This run uses the IHP SG13G2 PDK with a modified .lib file. The gates' delay, capacitance and power values were changed, so the results differ from those of the original IHP SG13G2. The other PDK files (.lef, .gds, wire RC) are unchanged.

File: config.mk
export PLATFORM = ihp-sg13g2
export DESIGN_NAME = spi_master_tx
export DESIGN_NICKNAME = d
export VERILOG_FILES = /design/src/rtl/spi_pkg.sv /design/src/rtl/spi_phase_timer.sv /design/src/rtl/spi_master_tx.sv
export SDC_FILE = /design/constraint.sdc
export NUM_CORES = 1
export LEC_CHECK = 0
export ABC_AREA = 1
export ABC_CLOCK_PERIOD_IN_PS = 2000
export BUFFER_PORTS_ARGS = -buffer_cell sg13g2_buf_4
export CAP_MARGIN = 20
export CORE_UTILIZATION = 45
export DETAILED_ROUTE_END_ITERATION = 16
export HOLD_SLACK_MARGIN = 0.15
export LIB_FILES = /design/modified/sg13g2_stdcell_typ_1p20V_25C.lib
export PLACE_DENSITY = 0.76
export SLEW_MARGIN = 20
export SYNTH_ARGS = -nofsm -noshare
export SYNTH_HDL_FRONTEND = slang
export SYNTH_SLANG_ARGS = --single-unit
File: constraint.sdc
create_clock -name i_clk -period 2 [get_ports i_clk]
set_clock_uncertainty 0.05 [all_clocks]
set_input_delay 0.4 -clock i_clk [delete_from_list [all_inputs] [get_ports i_clk]]
set_output_delay 0.4 -clock i_clk [all_outputs]
set_load 0.005 [all_outputs]
File: src/rtl/spi_pkg.sv
// ---------------------------------------------------------------------------
// spi_pkg
// Shared SPI definitions used by the master transmitter and the slave
// receiver: FSM state encodings, word width, bus mode constants and a small
// elaboration-time helper.
// No ports (package).
// ---------------------------------------------------------------------------
package spi_pkg;

    localparam int SPI_WORD_W = 8;

    // Mode 0: sck idles low, data sampled on the rising edge.
    localparam bit SPI_CPOL = 1'b0;
    localparam bit SPI_CPHA = 1'b0;

    typedef enum logic [2:0] {
        ST_IDLE  = 3'd0,
        ST_SETUP = 3'd1,
        ST_LOW   = 3'd2,
        ST_HIGH  = 3'd3,
        ST_HOLD  = 3'd4,
        ST_GAP   = 3'd5
    } spi_state_e;

    function automatic int spi_max3(input int a, input int b, input int c);
        int m;
        m = a;
        if (b > m) m = b;
        if (c > m) m = c;
        return m;
    endfunction

endpackage

File: src/rtl/spi_phase_timer.sv
// ---------------------------------------------------------------------------
// spi_phase_timer
// Loadable down-counter shared by every timed phase of the SPI master.
// Loading N-1 on phase entry makes o_tc assert in the N-th cycle of the phase.
// Ports:
//   i_clk       system clock
//   i_reset     synchronous active-high reset
//   i_load      load i_load_val this cycle (phase entry)
//   i_load_val  phase length minus one
//   o_tc        count is zero: last cycle of the current phase
//   o_tc_next   count is one: the next cycle is the last of the phase
// ---------------------------------------------------------------------------
module spi_phase_timer #(
    parameter int W = 3
) (
    input  logic         i_clk,
    input  logic         i_reset,
    input  logic         i_load,
    input  logic [W-1:0] i_load_val,
    output logic         o_tc,
    output logic         o_tc_next
);

    logic [W-1:0] r_cnt;

    // NOTE: sequential state uses non-blocking assignments so every flop
    // samples pre-edge values regardless of process ordering.
    always_ff @(posedge i_clk) begin
        if (i_reset) begin
            r_cnt <= '0;
        end else if (i_load) begin
            r_cnt <= i_load_val;
        end else if (r_cnt != '0) begin
            r_cnt <= r_cnt - 1'b1;
        end
    end

    assign o_tc      = (r_cnt == '0);
    assign o_tc_next = (r_cnt == W'(1));

endmodule

File: src/rtl/spi_master_tx.sv
// ---------------------------------------------------------------------------
// spi_master_tx
// SPI mode-0 master transmitter, MSB first, 8-bit frames. Bytes arrive over a
// valid/ready handshake and are shifted out at clk/(2*CLK_DIV). Every frame
// ends with an sck-low HOLD phase while cs is still low so the receiver can
// register its last bit.
// Build option: define SPI_MASTER_TX_BURST_EN to accept one follow-on byte
// during HOLD and continue without releasing cs.
// Ports:
//   i_clk       system clock
//   i_reset     synchronous active-high reset (aborts any frame at once)
//   i_tx_data   byte to send, sampled on accept
//   i_tx_valid  byte available
//   o_tx_ready  block can accept (accept = i_tx_valid & o_tx_ready)
//   o_busy      high in every state except IDLE
//   o_done      one-cycle pulse in the last cycle of each byte's HOLD phase
//   o_sck       serial clock, idles low
//   o_mosi      serial data, changes only while sck is low
//   o_cs        chip select, active low
// ---------------------------------------------------------------------------
module spi_master_tx
    import spi_pkg::*;
#(
    parameter int CLK_DIV  = 4,
    parameter int CS_SETUP = 2,
    parameter int CS_GAP   = 2
) (
    input  logic                  i_clk,
    input  logic                  i_reset,
    input  logic [SPI_WORD_W-1:0] i_tx_data,
    input  logic                  i_tx_valid,
    output logic                  o_tx_ready,
    output logic                  o_busy,
    output logic                  o_done,
    output logic                  o_sck,
    output logic                  o_mosi,
    output logic                  o_cs
);

    localparam int DIV_W = $clog2(spi_max3(CLK_DIV, CS_SETUP, CS_GAP) + 1);

    if (CLK_DIV < 2) begin : g_bad_clk_div
        $error("spi_master_tx: CLK_DIV must be >= 2");
    end
    if (CS_SETUP < 1) begin : g_bad_cs_setup
        $error("spi_master_tx: CS_SETUP must be >= 1");
    end
    if (CS_GAP < 1) begin : g_bad_cs_gap
        $error("spi_master_tx: CS_GAP must be >= 1");
    end

    spi_state_e            r_state, w_next_state;
    logic [SPI_WORD_W-1:0] r_shreg;
    logic [2:0]            r_bitcnt;
    logic                  r_tx_ready, r_busy, r_done, r_sck, r_mosi, r_cs;
    logic                  w_tx_ready_d, w_busy_d, w_done_d, w_sck_d, w_cs_d;
    logic                  w_load, w_tc, w_tc_next;
    logic [DIV_W-1:0]      w_load_val;
    logic                  w_accept, w_have_next, w_pending_d;

    assign w_accept = i_tx_valid & r_tx_ready;

`ifdef SPI_MASTER_TX_BURST_EN
    logic                  r_pending;
    logic [SPI_WORD_W-1:0] r_pend_data;
    logic [SPI_WORD_W-1:0] w_next_byte;

    // A byte accepted in the final HOLD cycle is used directly; earlier ones
    // wait in the pending register.
    assign w_have_next = r_pending | w_accept;
    assign w_next_byte = r_pending ? r_pend_data : i_tx_data;
    assign w_pending_d = (r_state == ST_HOLD) && !w_tc && w_have_next;
`else
    assign w_have_next = 1'b0;
    assign w_pending_d = 1'b0;
`endif

    spi_phase_timer #(.W(DIV_W)) u_timer (
        .i_clk      (i_clk),
        .i_reset    (i_reset),
        .i_load     (w_load),
        .i_load_val (w_load_val),
        .o_tc       (w_tc),
        .o_tc_next  (w_tc_next)
    );

    // State register.
    always_ff @(posedge i_clk) begin
        if (i_reset) r_state <= ST_IDLE;
        else         r_state <= w_next_state;
    end

    // Next-state logic.
    // NOTE: every variable written here gets a default first so no latch is
    // inferred on paths that do not assign it.
    always_comb begin
        w_next_state = r_state;
        unique case (r_state)
            ST_IDLE:  if (w_accept) w_next_state = ST_SETUP;
            ST_SETUP: if (w_tc)     w_next_state = ST_LOW;
            ST_LOW:   if (w_tc)     w_next_state = ST_HIGH;
            ST_HIGH:  if (w_tc)     w_next_state = (r_bitcnt == 3'd7) ? ST_HOLD : ST_LOW;
            ST_HOLD:  if (w_tc)     w_next_state = w_have_next ? ST_LOW : ST_GAP;
            ST_GAP:   if (w_tc)     w_next_state = ST_IDLE;
            default:                w_next_state = ST_IDLE;
        endcase
    end

    // Output logic: next values of the registered outputs plus timer reload.
    // Outputs follow the state being entered, so they line up with it.
    always_comb begin
        w_load     = (w_next_state != r_state);
        w_load_val = '0;
        case (w_next_state)
            ST_SETUP:                  w_load_val = DIV_W'(CS_SETUP - 1);
            ST_LOW, ST_HIGH, ST_HOLD:  w_load_val = DIV_W'(CLK_DIV - 1);
            ST_GAP:                    w_load_val = DIV_W'(CS_GAP - 1);
            default:                   w_load_val = '0;
        endcase
        w_cs_d       = (w_next_state == ST_IDLE) || (w_next_state == ST_GAP);
        w_sck_d      = (w_next_state == ST_HIGH);
        w_busy_d     = (w_next_state != ST_IDLE);
        w_done_d     = (r_state == ST_HOLD) && w_tc_next;
        w_tx_ready_d = (w_next_state == ST_IDLE);
`ifdef SPI_MASTER_TX_BURST_EN
        // Ready drops as soon as the single follow-on slot is taken.
        if (w_next_state == ST_HOLD && !w_pending_d) w_tx_ready_d = 1'b1;
`endif
    end

    // Output registers and datapath.
    always_ff @(posedge i_clk) begin
        if (i_reset) begin
            r_cs       <= 1'b1;
            r_sck      <= 1'b0;
            r_mosi     <= 1'b0;
            r_done     <= 1'b0;
            r_busy     <= 1'b0;
            r_tx_ready <= 1'b0;
            r_bitcnt   <= '0;
            r_shreg    <= '0;
`ifdef SPI_MASTER_TX_BURST_EN
            r_pending   <= 1'b0;
            r_pend_data <= '0;
`endif
        end else begin
            r_cs       <= w_cs_d;
            r_sck      <= w_sck_d;
            r_done     <= w_done_d;
            r_busy     <= w_busy_d;
            r_tx_ready <= w_tx_ready_d;
            if (r_state == ST_IDLE && w_accept) begin
                r_shreg  <= i_tx_data;
                r_mosi   <= i_tx_data[SPI_WORD_W-1];
                r_bitcnt <= '0;
            end else if (r_state == ST_HIGH && w_tc && r_bitcnt != 3'd7) begin
                // mosi moves on the falling sck edge, a full half-period
                // before the next rising edge.
                r_shreg  <= {r_shreg[SPI_WORD_W-2:0], 1'b0};
                r_mosi   <= r_shreg[SPI_WORD_W-2];
                r_bitcnt <= r_bitcnt + 3'd1;
            end
`ifdef SPI_MASTER_TX_BURST_EN
            else if (r_state == ST_HOLD && w_tc && w_have_next) begin
                r_shreg  <= w_next_byte;
                r_mosi   <= w_next_byte[SPI_WORD_W-1];
                r_bitcnt <= '0;
            end
            r_pending <= w_pending_d;
            if (r_state == ST_HOLD && w_accept) r_pend_data <= i_tx_data;
`endif
        end
    end

    assign o_tx_ready = r_tx_ready;
    assign o_busy     = r_busy;
    assign o_done     = r_done;
    assign o_sck      = r_sck;
    assign o_mosi     = r_mosi;
    assign o_cs       = r_cs;

endmodule

File: ihp-sg13g2_excerpts/config.mk
# From ihp-sg13g2/config.mk (excerpt)
# The design's config.mk overrides what is set with ?=.
export DONT_USE_CELLS += \
sg13g2_lgcp_1 \
sg13g2_sighold \
sg13g2_slgcp_1 \
sg13g2_dfrbp_2
export MIN_ROUTING_LAYER    ?= Metal2
export MAX_ROUTING_LAYER    ?= Metal5
File: ihp-sg13g2_excerpts/tech.lef
# From ihp-sg13g2/lef/sg13g2_tech.lef (excerpt)
LAYER Metal1
  TYPE ROUTING ;
  DIRECTION HORIZONTAL ;
  PITCH 0.42 ;
  WIDTH 0.16 ;
END Metal1
LAYER Metal2
  TYPE ROUTING ;
  DIRECTION VERTICAL ;
  PITCH 0.48 ;
  WIDTH 0.20 ;
END Metal2
LAYER Metal3
  TYPE ROUTING ;
  DIRECTION HORIZONTAL ;
  PITCH 0.42 ;
  WIDTH 0.20 ;
END Metal3
LAYER Metal4
  TYPE ROUTING ;
  DIRECTION VERTICAL ;
  PITCH 0.48 ;
  WIDTH 0.20 ;
END Metal4
LAYER Metal5
  TYPE ROUTING ;
  DIRECTION HORIZONTAL ;
  PITCH 0.42 ;
  WIDTH 0.20 ;
END Metal5
# From ihp-sg13g2/lef/sg13g2_stdcell.lef (excerpt)
SITE CoreSite
  CLASS CORE ;
  SIZE 0.48 BY 3.78 ;
END CoreSite
File: ihp-sg13g2_excerpts/setRC.tcl
# From ihp-sg13g2/setRC.tcl (excerpt)
# Resistance in kohm and capacitance in pF, per um of wire. Final timing uses extracted values instead.
set_layer_rc -layer Metal2 -resistance 2.53519E-03 -capacitance 1.69121E-04
set_layer_rc -layer Metal3 -resistance 1.54329E-03 -capacitance 1.82832E-04
set_layer_rc -layer Metal4 -resistance 6.31424E-04 -capacitance 1.66454E-04
set_layer_rc -layer Metal5 -resistance 6.84051E-04 -capacitance 8.57431E-05
set_wire_rc -signal -resistance 2.07259E-03 -capacitance 1.73072E-04
set_wire_rc -clock -resistance 2.48603E-03 -capacitance 1.44812E-04
File: ihp-sg13g2_excerpts/modified/cells.lib
/* Modified .lib (not the original IHP SG13G2 values) */
/* An excerpt, not the whole library; the values are the modified ones that the flow read. Cells:
   for some kinds of gate, the type with the most total area after synthesis of run 1. It also
   covers part of the worst setup path after layout of run 1. Delay tables are given for some arcs
   of that path, cut to the rows and columns near its slews and loads. Of an arc's conditions, only
   those that set its delay on the path are kept. The other tables are samples, cut to their first
   index points. Everything else is left out. */
/* /design/modified/sg13g2_stdcell_typ_1p20V_25C.lib (modified) */
library (sg13g2_stdcell_typ_1p20V_25C) {
  delay_model : table_lookup;
  capacitive_load_unit (1,pf);
  leakage_power_unit : "1pW";
  time_unit : "1ns";
  voltage_unit : "1V";
  nom_voltage : 1.2;
  power_lut_template (POWER_7x7ds1) {
    variable_1 : input_transition_time;
    variable_2 : total_output_net_capacitance;
  }
  lu_table_template (TIMING_DELAY_7x7ds1) {
    variable_1 : input_net_transition;
    variable_2 : total_output_net_capacitance;
  }
  power_lut_template (passive_POWER_7x1ds1) {
    variable_1 : input_transition_time;
  }
  cell (sg13g2_a21oi_1) {
    area : 9.072;
    cell_leakage_power : 58.3833;
    pin (Y) {
      direction : "output";
      function : "!((A1*A2)+B1)";
      max_capacitance : 0.3;
      internal_power () {
        related_pin : "B1";
        rise_power (POWER_7x7ds1) {
          index_1 ("0.0186, 0.0966, 0.174");
          index_2 ("0.001, 0.0234, 0.039");
          values ( \
            "0.00205045, 0.00245955, 0.00242181", \
            "0.0019961, 0.00223201, 0.00227592", \
            "0.0021369, 0.00216202, 0.00221642" \
          );
        }
      }
    }
    pin (A1) {
      direction : "input";
      capacitance : 0.00310434;
    }
    pin (A2) {
      direction : "input";
      capacitance : 0.00314097;
    }
    pin (B1) {
      direction : "input";
      capacitance : 0.00296464;
    }
  }
  cell (sg13g2_a22oi_1) {
    area : 10.8486;
    pin (Y) {
      direction : "output";
      function : "!((A1*A2)+(B1*B2))";
      max_capacitance : 0.3;
      timing () {
        related_pin : "B2";
        timing_sense : negative_unate;
        timing_type : combinational;
        when : "(A1 * !A2)";
        cell_rise (TIMING_DELAY_7x7ds1) {
          index_1 ("0.0186, 0.0966");
          index_2 ("0.001, 0.0234");
          values ( \
            "0.0307924, 0.114214", \
            "0.0483325, 0.136491" \
          );
        }
      }
    }
    pin (A1) {
      direction : "input";
      capacitance : 0.00319672;
    }
    pin (A2) {
      direction : "input";
      capacitance : 0.00318856;
    }
    pin (B1) {
      direction : "input";
      capacitance : 0.00312901;
    }
    pin (B2) {
      direction : "input";
      capacitance : 0.00310585;
    }
  }
  cell (sg13g2_buf_4) {
    area : 14.5152;
    pin (X) {
      direction : "output";
      function : "A";
      max_capacitance : 1.2;
      timing () {
        related_pin : "A";
        timing_sense : positive_unate;
        timing_type : combinational;
        cell_rise (TIMING_DELAY_7x7ds1) {
          index_1 ("0.0186, 0.0966");
          index_2 ("0.001, 0.0936");
          values ( \
            "0.0729886, 0.150866", \
            "0.115939, 0.195035" \
          );
        }
      }
    }
    pin (A) {
      direction : "input";
      capacitance : 0.00248044;
    }
  }
  cell (sg13g2_buf_8) {
    area : 23.5872;
    cell_leakage_power : 477.956;
    pin (X) {
      direction : "output";
      function : "A";
      max_capacitance : 2.4;
    }
    pin (A) {
      direction : "input";
      capacitance : 0.00573907;
    }
  }
  cell (sg13g2_dfrbpq_1) {
    area : 48.9888;
    cell_leakage_power : 285.889;
    pin (Q) {
      direction : "output";
      function : "IQ";
      max_capacitance : 0.3;
      timing () {
        related_pin : "CLK";
        timing_sense : non_unate;
        timing_type : rising_edge;
        cell_rise (TIMING_DELAY_7x7ds1) {
          index_1 ("0.0186, 0.0966");
          index_2 ("0.001, 0.0234, 0.039");
          values ( \
            "0.12505, 0.177245, 0.211898", \
            "0.155106, 0.207762, 0.242507" \
          );
        }
      }
    }
    pin (CLK) {
      direction : "input";
      capacitance : 0.00249271;
      internal_power () {
        rise_power (passive_POWER_7x1ds1) {
          index_1 ("0.0186, 0.0966");
          values ( \
            "0.0104945, 0.0101275" \
          );
        }
      }
    }
    pin (D) {
      direction : "input";
      capacitance : 0.00127766;
    }
    pin (RESET_B) {
      direction : "input";
      capacitance : 0.00457799;
    }
    ff (IQ,IQN) {
      clear : "RESET_B'";
      clocked_on : "CLK";
      next_state : "D";
    }
  }
  cell (sg13g2_inv_1) {
    area : 5.4432;
    cell_leakage_power : 69.3035;
    pin (Y) {
      direction : "output";
      function : "!(A)";
      max_capacitance : 0.3;
      timing () {
        related_pin : "A";
        timing_sense : negative_unate;
        timing_type : combinational;
        cell_rise (TIMING_DELAY_7x7ds1) {
          index_1 ("0.0186, 0.0966, 0.174");
          index_2 ("0.001, 0.0234, 0.039");
          values ( \
            "0.0178913, 0.0738603, 0.111479", \
            "0.0346551, 0.11082, 0.149938", \
            "0.0430296, 0.140096, 0.183776" \
          );
        }
      }
    }
    pin (A) {
      direction : "input";
      capacitance : 0.00217926;
    }
  }
  cell (sg13g2_nand2_1) {
    area : 7.2576;
    cell_leakage_power : 85.3079;
    pin (Y) {
      direction : "output";
      function : "!(A*B)";
      max_capacitance : 0.3;
      internal_power () {
        related_pin : "B";
        rise_power (POWER_7x7ds1) {
          index_1 ("0.0186, 0.0966, 0.174");
          index_2 ("0.001, 0.0234");
          values ( \
            "0.00153452, 0.00165058", \
            "0.00141451, 0.0015435", \
            "0.00150603, 0.00149498" \
          );
        }
      }
    }
    pin (A) {
      direction : "input";
      capacitance : 0.00210673;
    }
    pin (B) {
      direction : "input";
      capacitance : 0.00217403;
    }
  }
  cell (sg13g2_nand3_1) {
    area : 9.072;
    pin (Y) {
      direction : "output";
      function : "!(A*B*C)";
      max_capacitance : 0.3;
      timing () {
        related_pin : "B";
        timing_sense : negative_unate;
        timing_type : combinational;
        cell_fall (TIMING_DELAY_7x7ds1) {
          index_1 ("0.0186, 0.0966");
          index_2 ("0.001, 0.0234, 0.039");
          values ( \
            "0.0351878, 0.124504, 0.185885", \
            "0.0523386, 0.147223, 0.208913" \
          );
        }
      }
    }
    pin (A) {
      direction : "input";
      capacitance : 0.00210223;
    }
    pin (B) {
      direction : "input";
      capacitance : 0.00219693;
    }
    pin (C) {
      direction : "input";
      capacitance : 0.00217479;
    }
  }
  cell (sg13g2_nor2b_1) {
    area : 9.072;
    cell_leakage_power : 125.048;
    pin (Y) {
      direction : "output";
      function : "!(A+!B_N)";
      max_capacitance : 0.3;
      timing () {
        related_pin : "A";
        timing_sense : negative_unate;
        timing_type : combinational;
        cell_fall (TIMING_DELAY_7x7ds1) {
          index_1 ("0.0186, 0.0966, 0.174, 0.3294");
          index_2 ("0.001, 0.0234");
          values ( \
            "0.0225208, 0.0759239", \
            "0.0443716, 0.123382", \
            "0.0561157, 0.158775", \
            "0.0708221, 0.211715" \
          );
        }
      }
    }
    pin (A) {
      direction : "input";
      capacitance : 0.00216338;
    }
    pin (B_N) {
      direction : "input";
      capacitance : 0.00167679;
    }
  }
  cell (sg13g2_o21ai_1) {
    area : 9.072;
    cell_leakage_power : 63.32;
    pin (Y) {
      direction : "output";
      function : "!((A1+A2)*B1)";
      max_capacitance : 0.3;
      timing () {
        related_pin : "A1";
        timing_sense : negative_unate;
        timing_type : combinational;
        cell_rise (TIMING_DELAY_7x7ds1) {
          index_1 ("0.0186, 0.0966");
          index_2 ("0.001, 0.0234");
          values ( \
            "0.0401049, 0.134176", \
            "0.057209, 0.153619" \
          );
        }
      }
    }
    pin (A1) {
      direction : "input";
      capacitance : 0.0034727;
    }
    pin (A2) {
      direction : "input";
      capacitance : 0.00344082;
    }
    pin (B1) {
      direction : "input";
      capacitance : 0.00330592;
    }
  }
  cell (sg13g2_tiehi) {
    area : 7.2576;
    cell_leakage_power : 33.0977;
    pin (L_HI) {
      direction : "output";
      function : "1";
    }
  }
  cell (sg13g2_xnor2_1) {
    area : 14.5152;
    cell_leakage_power : 124.651;
    pin (Y) {
      direction : "output";
      function : "!(A^B)";
      max_capacitance : 0.3;
      timing () {
        related_pin : "A";
        timing_sense : non_unate;
        timing_type : combinational;
        cell_rise (TIMING_DELAY_7x7ds1) {
          index_1 ("0.0186, 0.0966, 0.174");
          index_2 ("0.001, 0.0234");
          values ( \
            "0.0576599, 0.1976", \
            "0.0868541, 0.231698", \
            "0.10499, 0.261149" \
          );
        }
      }
    }
    pin (A) {
      direction : "input";
      capacitance : 0.0037666;
    }
    pin (B) {
      direction : "input";
      capacitance : 0.00340917;
    }
  }
}
The following results are with the modified .lib, not the original.
### After elaboration in Yosys (flattened, before gate mapping)

Cells that the tools add are included.

* bits in registers: 22
* bits of input ports: 11
* output and inout bits: 6

* add/sub/neg operators: 2
* eq/ne operators: 14
* multiplexer cells: 15
* bitwise logic cells: 1
* reductions and logical operators: 15

Operators with widths (number)
* 3-bit two-way mux: 9
* 3-bit one-hot mux with 6 select lines: 1
* 3-bit == test, second input constant: 5
* 7-bit two-way mux: 2
* 3-bit by 2-bit == test with 1-bit output, second input constant: 4
* 3-bit by 1-bit == test with 1-bit output, second input constant: 3
* 3-bit zero test: 3
* 3-bit nonzero test: 2
* 1-bit logical AND: 4
* 2-bit one-hot mux with 2 select lines: 1
* 2-bit nonzero test: 2
* 2-bit OR reduction: 2
* 3-bit by 1-bit adder with 3-bit output, second input constant: 1
* 3-bit != test: 1
* 3-bit != test, second input constant: 1
* 3-bit OR reduction: 1
* 3-bit by 1-bit subtractor with 3-bit output, second input constant: 1
* 1-bit two-way mux: 2
* 1-bit bitwise AND: 1
* 1-bit logical OR: 1

### Logic depth before layout (Yosys ltp)

Gate-level depths: netlist of run 1.

* depth after elaboration: 8
* depth in mapped cells: 12

### Cells and area by module

A second synthesis of run 1 with hierarchy kept.

* cell total of the unflattened synthesis: 157
* area total of the unflattened synthesis: 2157.2 µm²

Modules (own cells, without submodules)
* spi_master_tx: times used 1, cells an instance 130, area an instance 1823.4 µm², seq. area each 930.8 µm²
* spi_phase_timer: times used 1, cells an instance 27, area an instance 333.8 µm², seq. area each 147.0 µm²

### Worst setup path before layout of run 1

Ideal clock, no wire load.

* kind: input -> register
* from: in i_tx_valid
* to: reg r_mosi (netlist: o_mosi)
* arrival: 0.756 ns
* path slack: 1.098 ns
* cell stages on the path: 8
* cell sequence: nand3_1 > inv_1 > nand2_1 > inv_1 > buf_8 > nor2b_1 > a22oi_1 > a21oi_1

* cells in the longest elaborated chain, start to end: 3
* elaborated cells on any way between the ends: 4
* classes of those cells: mux: 1; bitwise: 1; reduce/logical: 2

Ends and longest elaborated chain
* start, declared: line spi_master_tx.sv:31 `input logic i_tx_valid,`
* 1-bit bitwise AND (*): line spi_master_tx.sv:61 `assign w_accept = i_tx_valid & r_tx_ready;`
* 1-bit logical AND (*): line spi_master_tx.sv:152 `if (r_state == ST_IDLE && w_accept) begin`
* 1-bit two-way mux / 2-bit nonzero test (equally long branches)
* end signal, assigned: line spi_master_tx.sv:154 `r_mosi <= i_tx_data[SPI_WORD_W-1];`
* end signal, assigned: line spi_master_tx.sv:160 `r_mosi <= r_shreg[SPI_WORD_W-2];`
* end, declared: line spi_master_tx.sv:55 `logic r_tx_ready, r_busy, r_done, r_sck, r_mosi, r_cs;`

Every way passes the cells marked *; elsewhere a longest branch is shown, timed or not.
A chain may end at the register's enable or synchronous reset.

### Worst setup path after layout of run 1

* from: in i_tx_valid
* to: reg r_shreg[3]

* cells in the longest elaborated chain, start to end: 3
* elaborated cells on any way between the ends: 4
* classes of those cells: mux: 1; bitwise: 1; reduce/logical: 2

Ends and longest elaborated chain
* 1-bit bitwise AND (*): line spi_master_tx.sv:61
* 1-bit logical AND (*): line spi_master_tx.sv:152
* 7-bit two-way mux / 2-bit nonzero test (equally long branches)
* end signal, assigned: line spi_master_tx.sv:153 `r_shreg <= i_tx_data;`
* end signal, assigned: line spi_master_tx.sv:159 `r_shreg <= {r_shreg[SPI_WORD_W-2:0], 1'b0};`
* end, declared: line spi_master_tx.sv:53 `logic [SPI_WORD_W-1:0] r_shreg;`

Marks and branches as above.

### The excerpt's cells in the synthesized netlist of run 1

Cells by type
* dfrbpq_1: number 22, area of all instances 1077.8 µm²
* nand2_1: number 28, area of all instances 203.2 µm²
* nand3_1: number 16, area of all instances 145.2 µm²
* a21oi_1: number 15, area of all instances 136.1 µm²
* inv_1: number 20, area of all instances 108.9 µm²
* o21ai_1: number 8, area of all instances 72.6 µm²
* a22oi_1: number 5, area of all instances 54.2 µm²
* nor2b_1: number 5, area of all instances 45.4 µm²
* buf_8: number 1, area of all instances 23.6 µm²
* xnor2_1: number 1, area of all instances 14.5 µm²
* tiehi: number 1, area of all instances 7.3 µm²
* types not in the excerpt (7): number 27, area of all instances 239.5 µm²
* total: number 149, area of all instances 2128.1 µm²

### Worst setup path after layout of run 1, arc by arc

With extracted wires. A load is pins plus wire; the timer also models wire resistance, so a delay can differ from the table's value at that load.

* kind: input -> register
* input arrival: 0.4000 ns

Arc by arc
* buf_4: pins A -> X, edges rise -> rise, input wire delay 0.0000 ns, input slew 0.0001 ns, output load 0.0032 pF, cell delay 0.0646 ns, arrival at the output 0.4646 ns
* nand3_1: pins B -> Y, edges rise -> fall, input wire delay 0.0000 ns, input slew 0.0210 ns, output load 0.0026 pF, cell delay 0.0422 ns, arrival at the output 0.5069 ns
* inv_1: pins A -> Y, edges fall -> rise, input wire delay 0.0000 ns, input slew 0.0352 ns, output load 0.0030 pF, cell delay 0.0267 ns, arrival at the output 0.5336 ns
* nand2_1: pins A -> Y, edges rise -> fall, input wire delay 0.0000 ns, input slew 0.0201 ns, output load 0.0164 pF, cell delay 0.0628 ns, arrival at the output 0.5964 ns
* inv_1: pins A -> Y, edges fall -> rise, input wire delay 0.0002 ns, input slew 0.0702 ns, output load 0.0310 pF, cell delay 0.1169 ns, arrival at the output 0.7135 ns
* buf_1: pins A -> X, edges rise -> rise, input wire delay 0.0003 ns, input slew 0.1162 ns, output load 0.0213 pF, cell delay 0.1529 ns, arrival at the output 0.8666 ns
* nor2b_1: pins A -> Y, edges rise -> fall, input wire delay 0.0001 ns, input slew 0.0977 ns, output load 0.0038 pF, cell delay 0.0545 ns, arrival at the output 0.9212 ns
* a22oi_1: pins B2 -> Y, edges fall -> rise, input wire delay 0.0000 ns, input slew 0.0349 ns, output load 0.0055 pF, cell delay 0.0514 ns, arrival at the output 0.9726 ns
* a21oi_1: pins A1 -> Y, edges rise -> fall, input wire delay 0.0001 ns, input slew 0.0554 ns, output load 0.0042 pF, cell delay 0.0427 ns, arrival at the output 1.0154 ns

* arrival: 1.0154 ns
* data required time: 2.0600 ns
* path slack: 1.0446 ns

The following results are with the modified .lib, not the original.
==> results of run 1 <==
-- cell usage after synthesis --
library cell / count / area (um2)
sg13g2_nand2_1: 28 / 203
sg13g2_dfrbpq_1: 22 / 1080
sg13g2_inv_1: 20 / 109
sg13g2_nand3_1: 16 / 145
sg13g2_a21oi_1: 15 / 136
sg13g2_o21ai_1: 8 / 72.6
sg13g2_inv_2: 7 / 50.8
sg13g2_nor2_1: 6 / 43.5
sg13g2_a22oi_1: 5 / 54.2
sg13g2_nor2b_1: 5 / 45.4
sg13g2_nand2_2: 4 / 43.5
sg13g2_nand4_1: 4 / 43.5
sg13g2_inv_4: 3 / 32.7
sg13g2_nand2b_1: 2 / 18.1
sg13g2_buf_1: 1 / 7.26
sg13g2_buf_8: 1 / 23.6
sg13g2_tiehi: 1 / 7.26
sg13g2_xnor2_1: 1 / 14.5
-- metrics by stage --
stage          area, um2  setup WS [ps]
6_report            2570           1040
3_5_place_dp        2500            837
4_1_cts             2570           1050
5_1_grt             2570           1010
3_3_place_gp        2500            885
2_1_floorplan       2280           1100
-- final cells by class --
| cell class | instances | share of cell area |
|---|---|---|
| clock buffer | 7 | 0.0289 |
| inverter | 30 | 0.0748 |
| tie | 22 | 0.0621 |
| sequential | 22 | 0.419 |
| timing repair buffer | 18 | 0.0960 |
| multi-input combinational | 94 | 0.319 |
-- worst reg2reg max path, stage by stage, from the launching register on --
cell and delay (ps):
sg13g2_dfrbpq_1 160, sg13g2_inv_1 60, sg13g2_nand3_1 50, sg13g2_inv_1 30, sg13g2_nand2_1 60, sg13g2_inv_1 120, sg13g2_buf_1 150, sg13g2_nor2b_1 50
sg13g2_a22oi_1 50, sg13g2_a21oi_1 40
-- power by group through the flow --
stage               Combinational [mW]  Clock (mW)  Sequential (mW)
floorplan                        0.279           0            0.713
global placement                 0.358           0            0.719
detailed placement               0.370           0            0.721
CTS                              0.372       0.135            0.711
global route                     0.435       0.156            0.715
finish                           0.374       0.130            0.711
-- worst paths after layout --
kind	to	slack, ps	cells after the start
setup / recovery	r_shreg[3]	1040	9
hold / removal	u_timer.r_cnt[2]	170	2
setup reg to reg	r_shreg[3]	1100	9
hold reg to reg	u_timer.r_cnt[2]	170	2
-- cells by family (layout without fill, tap and decap cells) --
logic type,after synthesis,count (layout),share of synthesized area
DFF,22,22,0.506
other,1,22,0.00341
AOI/OAI and AO/OA,28,28,0.124
buffers and inverters,32,55,0.105
xor gates and xnor gates,1,1,0.00682
and+or+nand+nor,65,65,0.255
-- flip-flops by register name, indices dropped and copies added, names as in the netlist --
signal	flops
o_tx_ready	1
r_shreg	7
u_timer.r_cnt	3
o_sck	1
o_mosi	1
o_cs	1
o_busy	1
o_done	1
r_state	3
r_bitcnt	3
-- per-layer routing --
metal,vias to the layer above,share of wire,track usage
Metal5,-,0,0
Metal4,0,0.014,0
Metal3,17,0.40,0.0693
Metal2,421,0.59,0.128
Metal1,561,-,-
==> metrics.txt, run 1 <==
# TYPE chip_impl_metric gauge
chip_impl_info{name="status",value="finished clean"} 1
chip_impl_metric{name="finalNonFillerCells",unit=""} 193
chip_impl_metric{name="floorplan.io_pins",unit=""} 17
chip_impl_info{name="mostFrequentLayoutCells",value="28 x sg13g2_nand2_1, 22 x sg13g2_dfrbpq_1, 22 x sg13g2_tiehi"} 1
chip_impl_metric{name="port_buffers",unit=""} 16
chip_impl_info{name="cp-end-kind",value="flop"} 1
chip_impl_metric{name="dp_cell_count",unit=""} 186
chip_impl_info{name="cts_tree",value="done"} 1
chip_impl_metric{name="globalRouteTotalUtil",unit=""} 0.0475
chip_impl_metric{name="design_power_total",unit="mW"} 1.21
chip_impl_metric{name="floorplan.initialDensity",unit=""} 0.486
chip_impl_metric{name="worstPathBufferInverterCount",unit=""} 4
chip_impl_metric{name="timing.slew.headroom",unit=""} 0.923
chip_impl_info{name="worst-setup-path-type",value="input pin to flop"} 1
chip_impl_metric{name="ys_types",unit=""} 18
chip_impl_metric{name="multi_input_area",unit="um2"} 820
chip_impl_metric{name="num_vias",unit=""} 999
chip_impl_info{name="crit_path_start",value="i_tx_valid"} 1
chip_impl_metric{name="postCtsSetupRepairBufs",unit=""} 0
chip_impl_metric{name="htree_num_levels",unit=""} 2
chip_impl_metric{name="hold_slack",unit="ps"} 171
chip_impl_metric{name="postCtsResizedCells",unit=""} 0
chip_impl_metric{name="worst-slew-pin-transition",unit="ps"} 194
chip_impl_metric{name="tritoncts_num_sinks",unit=""} 22
chip_impl_metric{name="dr.first_iter.drc_count",unit=""} 116
chip_impl_metric{name="irDropWorstVdd",unit="uV"} 5260
chip_impl_metric{name="die_w",unit="um"} 104
chip_impl_info{name="r2r_start",value="r_state[2]"} 1
chip_impl_metric{name="row_count",unit=""} 17
chip_impl_metric{name="clock_slew_seen_by_the_registers_of_the_worst_setup_and_hold_paths",unit="ps"} 70
chip_impl_metric{name="fp.dieArea",unit="um2"} 10800
chip_impl_metric{name="power.density_cell_area",unit="nW/um2"} 473
chip_impl_metric{name="antenna_violating_nets_post_route",unit=""} 0
chip_impl_metric{name="final_core_utilization",unit=""} 0.587
chip_impl_info{name="critical_path.cell_chain",value="buf_4 > nand3_1 > inv_1 > nand2_1 > inv_1 > buf_1 > nor2b_1 > a22oi_1 > a21oi_1"} 1
chip_impl_metric{name="seq_area_frac_synth",unit=""} 0.506
chip_impl_metric{name="route.metal4.wl",unit="um"} 47
chip_impl_metric{name="antenna_found_initial",unit=""} 0
chip_impl_metric{name="wl_metal3",unit="um"} 1320
chip_impl_metric{name="grt_overflow_total",unit=""} 0
chip_impl_info{name="worst_hold_path_type",value="flop to flop"} 1
chip_impl_info{name="cell_at_the_root_of_the_clock_tree",value="sg13g2_buf_2"} 1
chip_impl_metric{name="switchingPower",unit="mW"} 0.351
chip_impl_metric{name="antenna_cells_inserted",unit=""} 0
chip_impl_metric{name="metal2_length",unit="um"} 1950
chip_impl_metric{name="areaGrowthSynthToFinish",unit="%"} 20.8
chip_impl_metric{name="detailedRoute.firstPassIterationCount",unit=""} 4
chip_impl_metric{name="gp_congestion",unit=""} 0.436
chip_impl_metric{name="critical_path.max_fanout",unit=""} 8
chip_impl_metric{name="fin_nets",unit=""} 204
chip_impl_metric{name="netlist_area",unit="um2"} 2130
chip_impl_metric{name="postCtsHoldBufs",unit=""} 0
chip_impl_metric{name="grt_start_max_net_pins",unit=""} 9
chip_impl_info{name="timing.critical_path.slowest_stage_cell",value="sg13g2_buf_1"} 1
chip_impl_metric{name="final_worst_path_cycle_share",unit=""} 0.478
chip_impl_metric{name="worstPathRequired",unit="ps"} 2060
chip_impl_metric{name="setup_viol_count_final",unit=""} 0
chip_impl_metric{name="postRouteWirelength",unit="um"} 3320
chip_impl_info{name="setup_repair_after_global_routing_missed_its_margin",value="false"} 1
chip_impl_info{name="critical-path-top-delay-family",value="buffers and inverters"} 1
chip_impl_metric{name="clockPowerShare",unit=""} 0.107
chip_impl_metric{name="yosys_warnings",unit=""} 1
chip_impl_metric{name="register_area",unit="um2"} 1080
chip_impl_metric{name="ctsLongestPathBuffers",unit=""} 2
chip_impl_metric{name="die-height",unit="um"} 104
chip_impl_metric{name="fillerInstances",unit=""} 250
chip_impl_metric{name="totalNegativeSetupSlack",unit="ps"} 0
chip_impl_metric{name="drcViolationCount",unit=""} 0
chip_impl_metric{name="tritoncts_buffers",unit=""} 5
chip_impl_metric{name="part_of_the_total_power_dissipated_in_sequential_elements",unit=""} 0.585
chip_impl_info{name="critical_path_source_type",value="input pin"} 1
chip_impl_metric{name="wl_per_cell",unit="um"} 17.2
chip_impl_metric{name="tapcell.inserted",unit=""} 0
chip_impl_metric{name="synth.ff_latch_count",unit=""} 22
chip_impl_metric{name="final.min_clock_period",unit="ps"} 955
chip_impl_metric{name="drv_fanout",unit=""} 0
chip_impl_info{name="hold_crit_start",value="u_timer.r_cnt[2]"} 1
chip_impl_metric{name="achievable-frequency",unit="MHz"} 1050
chip_impl_metric{name="timing.final.hold_violations",unit=""} 0
chip_impl_metric{name="syn-mean-instance-area",unit="um2"} 14.3
chip_impl_metric{name="critPathArrivalTime",unit="ps"} 1020
chip_impl_metric{name="floorplan.core_area",unit="um2"} 4380
chip_impl_metric{name="dp_hpwl",unit="um"} 2690
chip_impl_metric{name="timing.final.max_slew_violations",unit=""} 0
chip_impl_metric{name="share_comb_of_total_power",unit=""} 0.308
chip_impl_metric{name="via_per_inst",unit=""} 5.18
chip_impl_metric{name="maxCapViolations",unit=""} 0
chip_impl_info{name="most_common_cell_after_layout_fill_and_taps_aside",value="sg13g2_nand2_1"} 1
chip_impl_metric{name="netSwitchingFraction",unit=""} 0.289
chip_impl_metric{name="power.static_leakage",unit="nW"} 75.2
chip_impl_metric{name="skew_pair_late_insertion_delay",unit="ps"} 190
chip_impl_metric{name="fraction_of_final_layout_cells_with_drive_strength_greater_than_1",unit=""} 0.192
chip_impl_metric{name="power.internal",unit="mW"} 0.864
chip_impl_metric{name="first_global_vias",unit=""} 998
chip_impl_metric{name="syn_inst",unit=""} 149
chip_impl_metric{name="grt_pass1_wl",unit="um"} 5630
chip_impl_info{name="worst_path_most_repeated_cell",value="sg13g2_inv_1"} 1
chip_impl_metric{name="critical_path.max_stage_delay",unit="ps"} 150
Power figures use the tool's default switching activity.
==> inputs of run 2 (changes only) <==
ABC_AREA = 0   (was 1)
ABC_CLOCK_PERIOD_IN_PS = 950   (was 2000)
clock period = 0.95 ns   (was 2 ns; I/O delays follow)
The following results are with the modified .lib, not the original.
==> run 2 against run 1 <==
Net effect:
- sequential share of layout area decreased by 1.5 points
- hold slack got worse by 11 ps
- global-route usage grew 0.15 points
- largest cell class unchanged
- largest power group unchanged
- highest routed layer unchanged
==> metrics.txt, run 2 <==
# TYPE chip_impl_metric gauge
chip_impl_info{name="status",value="finished clean"} 1
chip_impl_info{name="synth_area_leader_cell",value="sg13g2_dfrbpq_1"} 1
chip_impl_metric{name="timing.slew.headroom",unit=""} 0.901
chip_impl_metric{name="final_worst_path_cycle_share",unit=""} 0.953
chip_impl_metric{name="tritoncts_num_sinks",unit=""} 22
chip_impl_metric{name="floorplan.io_pins",unit=""} 17
chip_impl_metric{name="dr.first_iter.drc_count",unit=""} 96
chip_impl_info{name="worst-setup-path-type",value="input pin to flop"} 1
chip_impl_metric{name="wl_per_cell",unit="um"} 18.5
chip_impl_metric{name="worstRegToRegCells",unit=""} 4
chip_impl_metric{name="drv_fanout",unit=""} 0
chip_impl_info{name="regToRegEndpoint",value="r_bitcnt[1]"} 1
chip_impl_metric{name="detailedRoute.firstPassIterationCount",unit=""} 4
chip_impl_metric{name="grt_overflow_total",unit=""} 0
chip_impl_metric{name="number_of_flip_flops_in_the_largest_register",unit=""} 7
chip_impl_metric{name="row_count",unit=""} 17
chip_impl_info{name="most_common_cell_after_layout_fill_and_taps_aside",value="sg13g2_tiehi"} 1
chip_impl_metric{name="syn_inst",unit=""} 123
chip_impl_metric{name="netlist_area",unit="um2"} 2070
chip_impl_metric{name="fraction_of_final_layout_cells_with_drive_strength_greater_than_1",unit=""} 0.171
chip_impl_metric{name="antenna_cells_inserted",unit=""} 0
chip_impl_info{name="hold_crit_start",value="i_tx_valid"} 1
chip_impl_metric{name="critPathArrivalTime",unit="ps"} 950
chip_impl_info{name="worst_hold_path_type",value="input pin to flop"} 1
chip_impl_metric{name="totalNegativeSetupSlack",unit="ps"} 0
chip_impl_metric{name="skew_pair_late_insertion_delay",unit="ps"} 200
chip_impl_metric{name="postRouteWirelength",unit="um"} 3350
chip_impl_metric{name="via_per_inst",unit=""} 5.38
chip_impl_info{name="critical_path_source_type",value="input pin"} 1
chip_impl_metric{name="worstPathRequired",unit="ps"} 1000
chip_impl_metric{name="critical_path.max_fanout",unit=""} 8
chip_impl_metric{name="min_path_cells",unit=""} 3
chip_impl_metric{name="dp_hpwl",unit="um"} 2640
chip_impl_metric{name="final_core_utilization",unit=""} 0.618
chip_impl_info{name="synth_common_cells",value="22 x sg13g2_dfrbpq_1, 14 x sg13g2_a21oi_1, 13 x sg13g2_nand2_1"} 1
chip_impl_metric{name="areaGrowthSynthToFinish",unit="%"} 29.1
chip_impl_info{name="r2r_start",value="u_timer.r_cnt[0]"} 1
chip_impl_metric{name="syn-mean-instance-area",unit="um2"} 16.8
chip_impl_metric{name="num_vias",unit=""} 974
chip_impl_info{name="synth-main-ff-cell",value="sg13g2_dfrbpq_1"} 1
chip_impl_metric{name="grt_pass1_wl",unit="um"} 5700
chip_impl_info{name="hold_path_end",value="o_busy"} 1
chip_impl_metric{name="ff2ff_setup_slack",unit="ps"} 80
chip_impl_metric{name="irDropWorstVdd",unit="uV"} 6570
chip_impl_metric{name="maxCapViolations",unit=""} 0
chip_impl_metric{name="fin_area",unit="um2"} 2670
chip_impl_metric{name="gp_congestion",unit=""} 0.451
chip_impl_metric{name="die_w",unit="um"} 103
chip_impl_info{name="cp-end-kind",value="flop"} 1
chip_impl_metric{name="timing.final.hold_violations",unit=""} 0
chip_impl_metric{name="first_global_vias",unit=""} 991
chip_impl_metric{name="synth.ff_latch_count",unit=""} 22
chip_impl_metric{name="worst-slew-pin-transition",unit="ps"} 249
chip_impl_metric{name="drcViolationCount",unit=""} 0
chip_impl_info{name="cell_at_the_root_of_the_clock_tree",value="sg13g2_buf_2"} 1
chip_impl_metric{name="fin_nets",unit=""} 192
chip_impl_metric{name="ys_types",unit=""} 25
chip_impl_metric{name="hold_slack",unit="ps"} 160
chip_impl_metric{name="final.min_clock_period",unit="ps"} 905
chip_impl_info{name="mostFrequentLayoutCells",value="22 x sg13g2_tiehi, 21 x sg13g2_dfrbpq_1, 18 x sg13g2_buf_4"} 1
chip_impl_metric{name="antenna_violating_nets_post_route",unit=""} 0
chip_impl_metric{name="tapcell.inserted",unit=""} 0
chip_impl_info{name="regMostFlops",value="r_shreg"} 1
chip_impl_info{name="cts_tree",value="done"} 1
chip_impl_metric{name="timing.final.max_slew_violations",unit=""} 0
chip_impl_metric{name="dpl-instance-area",unit="um2"} 2410
chip_impl_metric{name="die-height",unit="um"} 103
chip_impl_info{name="yosys.cell_count.top_type",value="sg13g2_dfrbpq_1"} 1
chip_impl_metric{name="yosys_warnings",unit=""} 1
chip_impl_metric{name="synth_top_cell_area_share",unit=""} 0.522
chip_impl_metric{name="fp.dieArea",unit="um2"} 10600
chip_impl_metric{name="floorplan.core_area",unit="um2"} 4320
chip_impl_metric{name="achievable-frequency",unit="MHz"} 1100
chip_impl_metric{name="setup_viol_count_final",unit=""} 0
chip_impl_metric{name="postCtsHoldBufs",unit=""} 9
chip_impl_metric{name="globalRouteTotalUtil",unit=""} 0.0490
chip_impl_metric{name="seq_area_frac_synth",unit=""} 0.522
chip_impl_metric{name="power.static_leakage",unit="nW"} 69.8
chip_impl_info{name="setup_repair_after_global_routing_missed_its_margin",value="false"} 1
chip_impl_metric{name="floorplan.initialDensity",unit=""} 0.479
chip_impl_metric{name="clock_slew_seen_by_the_registers_of_the_worst_setup_and_hold_paths",unit="ps"} 50
chip_impl_metric{name="ctsLongestPathBuffers",unit=""} 2
chip_impl_info{name="netlist_top_cells_area",value="sg13g2_dfrbpq_1 52%, sg13g2_a221oi_1 6.3%, sg13g2_a21oi_1 6.1%"} 1
chip_impl_metric{name="power.density_cell_area",unit="nW/um2"} 904
chip_impl_metric{name="port_buffers",unit=""} 16
chip_impl_metric{name="tritoncts_buffers",unit=""} 5
chip_impl_metric{name="htree_num_levels",unit=""} 2
chip_impl_metric{name="antenna_found_initial",unit=""} 0
chip_impl_metric{name="grt_start_max_net_pins",unit=""} 9
chip_impl_metric{name="design_power_total",unit="mW"} 2.41
run 2: metal layers:
metal | track usage | vias up | routed length (um)
Metal1 | - | 533 | -
Metal2 | 0.124 | 419 | 1860
Metal3 | 0.0781 | 22 | 1410
Metal4 | 0 | 0 | 81
Metal5 | 0 | - | 0
run 2: how the worst max path moves through the flow:
stage                           startpoint          end  slack [ps]  cells past startpoint
after floorplan                 r_state[0]       o_mosi          90                      6
after global placement    u_timer.r_cnt[0]  r_bitcnt[1]         100                      4
after detailed placement        r_state[0]   r_shreg[4]          70                      5
after CTS                          i_reset   r_shreg[1]          40                      5
after global routing      u_timer.r_cnt[0]        o_sck           7                      3
final                              i_reset       o_done          40                      4
run 2: worst max-delay path, cell delays in order:
cell and delay (ps):
sg13g2_dlygate4sd3_1 370, sg13g2_buf_4 100, sg13g2_nor4_1 140, sg13g2_and3_1 140
run 2: layout make-up:
class | instances | area [um2]
flip-flops and latches | 22 | 1080
multi-input cells | 80 | 809
clock buffers | 7 | 74.4
repair buffers | 38 | 481
fillers | 231 | 1650
inverters | 12 | 65.3
tie cells | 22 | 160
run 2: what timing repair did:
item | 4_1_cts | 5_1_grt
setup buffers | 0 | 4
resized for setup | 0 | 2
endpoints found under the setup margin | 0 | 6
hold endpoints to repair | 12 | 2
run 2: where the power goes:
| group | internal (mW) | switching (mW) |
|---|---|---|
| Clock | 0.101 | 0.172 |
| Combinational | 0.262 | 0.346 |
| Sequential | 1.46 | 0.0754 |
| Total | 1.82 | 0.594 |
run 2: kinds of logic after synthesis:
group / after synthesis / share of synthesized area
xor gates and xnor gates: 1 / 0.00702
and+or+nand+nor: 50 / 0.225
other: 1 / 0.00351
muxes: 2 / 0.0176
buffers and inverters: 20 / 0.0834
AOI/OAI and AO/OA: 27 / 0.142
DFF: 22 / 0.522
run 2: metrics by stage:
stage,instances,setup slack (ps)
2_1_floorplan,144,92.8
3_3_place_gp,161,104
3_5_place_dp,161,72.5
4_1_cts,177,42.5
5_1_grt,181,7.05
6_report,181,44.6
==> inputs of run 3 (changes only) <==
CORE_AREA = 18 18 81 84   (was default)
CORE_UTILIZATION = default   (was 45)
DIE_AREA = 0 0 99 102   (was default)
PLACE_DENSITY = 0.86   (was 0.76)
The following results are with the modified .lib, not the original.
==> run 3 against run 2 <==
Net effect:
- critical path depth rose by 1
- setup slack got worse by 10 ps
- register-to-register slack got worse by 30 ps
- via count rose by 2.1%
- critical path type unchanged
- sequential share of layout area barely moved
- die area fell by 4.4%
==> metrics.txt, run 3 (synthesis results as in run 2) <==
# TYPE chip_impl_metric gauge
chip_impl_metric{name="detailedRoute.firstPassIterationCount",unit=""} 4
chip_impl_metric{name="timing.slew.headroom",unit=""} 0.913
chip_impl_metric{name="worstPathBufferInverterCount",unit=""} 3
chip_impl_metric{name="gp_congestion",unit=""} 0.469
chip_impl_metric{name="critical_path.max_fanout",unit=""} 8
chip_impl_info{name="status",value="finished clean"} 1
chip_impl_metric{name="final_worst_path_cycle_share",unit=""} 0.964
chip_impl_metric{name="floorplan.io_pins",unit=""} 17
chip_impl_info{name="cp-end-kind",value="flop"} 1
chip_impl_metric{name="grt_start_max_net_pins",unit=""} 9
chip_impl_info{name="worst-setup-path-type",value="input pin to flop"} 1
chip_impl_info{name="cts_tree",value="done"} 1
chip_impl_metric{name="floorplan.initialDensity",unit=""} 0.515
chip_impl_metric{name="path_depth",unit=""} 5
chip_impl_metric{name="dpl-instance-area",unit="um2"} 2410
chip_impl_metric{name="via_per_inst",unit=""} 5.49
chip_impl_metric{name="critical_path.max_stage_delay",unit="ps"} 370
chip_impl_info{name="critical_path_source_type",value="input pin"} 1
chip_impl_metric{name="worst-slew-pin-transition",unit="ps"} 219
chip_impl_metric{name="fraction_of_final_layout_cells_with_drive_strength_greater_than_1",unit=""} 0.155
chip_impl_metric{name="postCtsResizedCells",unit=""} 0
chip_impl_info{name="critical-path-top-delay-family",value="buffers and inverters"} 1
chip_impl_metric{name="htree_num_levels",unit=""} 2
chip_impl_metric{name="die-height",unit="um"} 102
chip_impl_metric{name="design_power_total",unit="mW"} 2.41
chip_impl_metric{name="final_core_utilization",unit=""} 0.664
chip_impl_metric{name="antenna_violating_nets_post_route",unit=""} 0
chip_impl_metric{name="place_worst_setup_slack",unit="ps"} 91.1
chip_impl_metric{name="port_buffers",unit=""} 16
chip_impl_info{name="regMostFlops",value="r_shreg"} 1
chip_impl_metric{name="dr.first_iter.drc_count",unit=""} 105
chip_impl_metric{name="skew_pair_late_insertion_delay",unit="ps"} 180
chip_impl_metric{name="grt_overflow_total",unit=""} 0
chip_impl_metric{name="final.min_clock_period",unit="ps"} 916
chip_impl_metric{name="tritoncts_num_sinks",unit=""} 22
chip_impl_metric{name="fin_area",unit="um2"} 2660
chip_impl_metric{name="critPathArrivalTime",unit="ps"} 960
chip_impl_metric{name="antenna_found_initial",unit=""} 0
chip_impl_info{name="worst_hold_path_type",value="input pin to flop"} 1
chip_impl_metric{name="num_vias",unit=""} 994
chip_impl_metric{name="tapcell.inserted",unit=""} 0
chip_impl_metric{name="hold_slack",unit="ps"} 151
chip_impl_metric{name="drcViolationCount",unit=""} 0
chip_impl_metric{name="power.static_leakage",unit="nW"} 60.5
chip_impl_metric{name="worstPathRequired",unit="ps"} 990
chip_impl_metric{name="floorplan.core_area",unit="um2"} 4010
chip_impl_metric{name="areaGrowthSynthToFinish",unit="%"} 28.9
chip_impl_info{name="cell_at_the_root_of_the_clock_tree",value="sg13g2_buf_2"} 1
chip_impl_metric{name="irDropWorstVdd",unit="uV"} 12900
chip_impl_metric{name="fin_ws",unit="ps"} 34.3
chip_impl_metric{name="grt_pass1_wl",unit="um"} 5710
chip_impl_metric{name="achievable-frequency",unit="MHz"} 1090
chip_impl_metric{name="clock_slew_seen_by_the_registers_of_the_worst_setup_and_hold_paths",unit="ps"} 60
chip_impl_metric{name="first_global_vias",unit=""} 1010
chip_impl_info{name="critical_path.cell_chain",value="dlygate4sd3_1 > buf_4 > buf_1 > nor2_1 > and3_1"} 1
chip_impl_metric{name="globalRouteTotalUtil",unit=""} 0.0519
chip_impl_metric{name="fp.dieArea",unit="um2"} 10100
chip_impl_metric{name="ctsLongestPathBuffers",unit=""} 2
chip_impl_metric{name="fin_nets",unit=""} 192
chip_impl_metric{name="power.density_cell_area",unit="nW/um2"} 904
chip_impl_metric{name="dp_hpwl",unit="um"} 2510
chip_impl_metric{name="setup_viol_count_final",unit=""} 0
chip_impl_metric{name="antenna_cells_inserted",unit=""} 0
chip_impl_metric{name="worstRegToRegCells",unit=""} 5
chip_impl_metric{name="postCtsHoldBufs",unit=""} 9
chip_impl_metric{name="postRouteWirelength",unit="um"} 3420
chip_impl_metric{name="timing.final.max_slew_violations",unit=""} 0
chip_impl_metric{name="number_of_flip_flops_in_the_largest_register",unit=""} 7
chip_impl_metric{name="maxCapViolations",unit=""} 0
chip_impl_metric{name="timing.final.hold_violations",unit=""} 0
chip_impl_metric{name="die_w",unit="um"} 99
chip_impl_metric{name="drv_fanout",unit=""} 0
chip_impl_info{name="mostFrequentLayoutCells",value="22 x sg13g2_dfrbpq_1, 22 x sg13g2_tiehi, 18 x sg13g2_buf_4"} 1
chip_impl_metric{name="ff2ff_setup_slack",unit="ps"} 50
chip_impl_metric{name="wl_per_cell",unit="um"} 18.9
chip_impl_metric{name="min_path_cells",unit=""} 3
chip_impl_info{name="timing.critical_path.slowest_stage_cell",value="sg13g2_dlygate4sd3_1"} 1
chip_impl_metric{name="row_count",unit=""} 17
chip_impl_metric{name="tritoncts_buffers",unit=""} 5
==> run 3: layer usage <==
layer / wire length, um / GRT usage / vias to the layer above / share of wire
Metal5: 0 / 0 / - / 0
Metal4: 244 / 0.00564 / 0 / 0.071
Metal1: - / - / 534 / -
Metal3: 1330 / 0.0743 / 36 / 0.39
Metal2: 1850 / 0.134 / 424 / 0.54
==> run 3: worst paths after layout <==
kind | start | to
max | i_reset | r_state[1]
min | i_tx_valid | o_busy
max reg2reg | r_state[0] | r_shreg[6]
min reg2reg | r_bitcnt[2] | r_bitcnt[2]
==> run 3: timing repair <==
item,in CTS,in global routing
hold endpoints to repair,11,1
setup endpoints to repair,0,2
setup buffers,0,5
==> run 3: final cells by class <==
type / instances / area [um2]
sequential: 22 / 1080
timing repair buffer: 38 / 477
multi-input combinational: 80 / 809
clock buffer: 7 / 74.4
inverter: 12 / 65.3
fill: 195 / 1350
tie: 22 / 160
==> run 3: stage by stage <==
step	TNS, ps	instances
2_1_floorplan	0	144
3_3_place_gp	0	160
3_5_place_dp	0	160
4_1_cts	0	176
5_1_grt	-14.6	181
6_report	0	181
==> run 3: worst reg2reg max path, stage delays in order (launching register included) <==
cell	delay, ps
sg13g2_dfrbpq_1	200
sg13g2_nand3b_1	110
sg13g2_nor3_2	180
sg13g2_buf_1	130
sg13g2_a21oi_1	50
sg13g2_a221oi_1	90
==> run 3: report_power, final <==
| group | switching, mW | internal (mW) | total, mW |
|---|---|---|---|
| combinational | 0.349 | 0.264 | 0.613 |
| clock | 0.164 | 0.101 | 0.264 |
| sequential | 0.0779 | 1.45 | 1.53 |
| total | 0.591 | 1.82 | 2.41 |
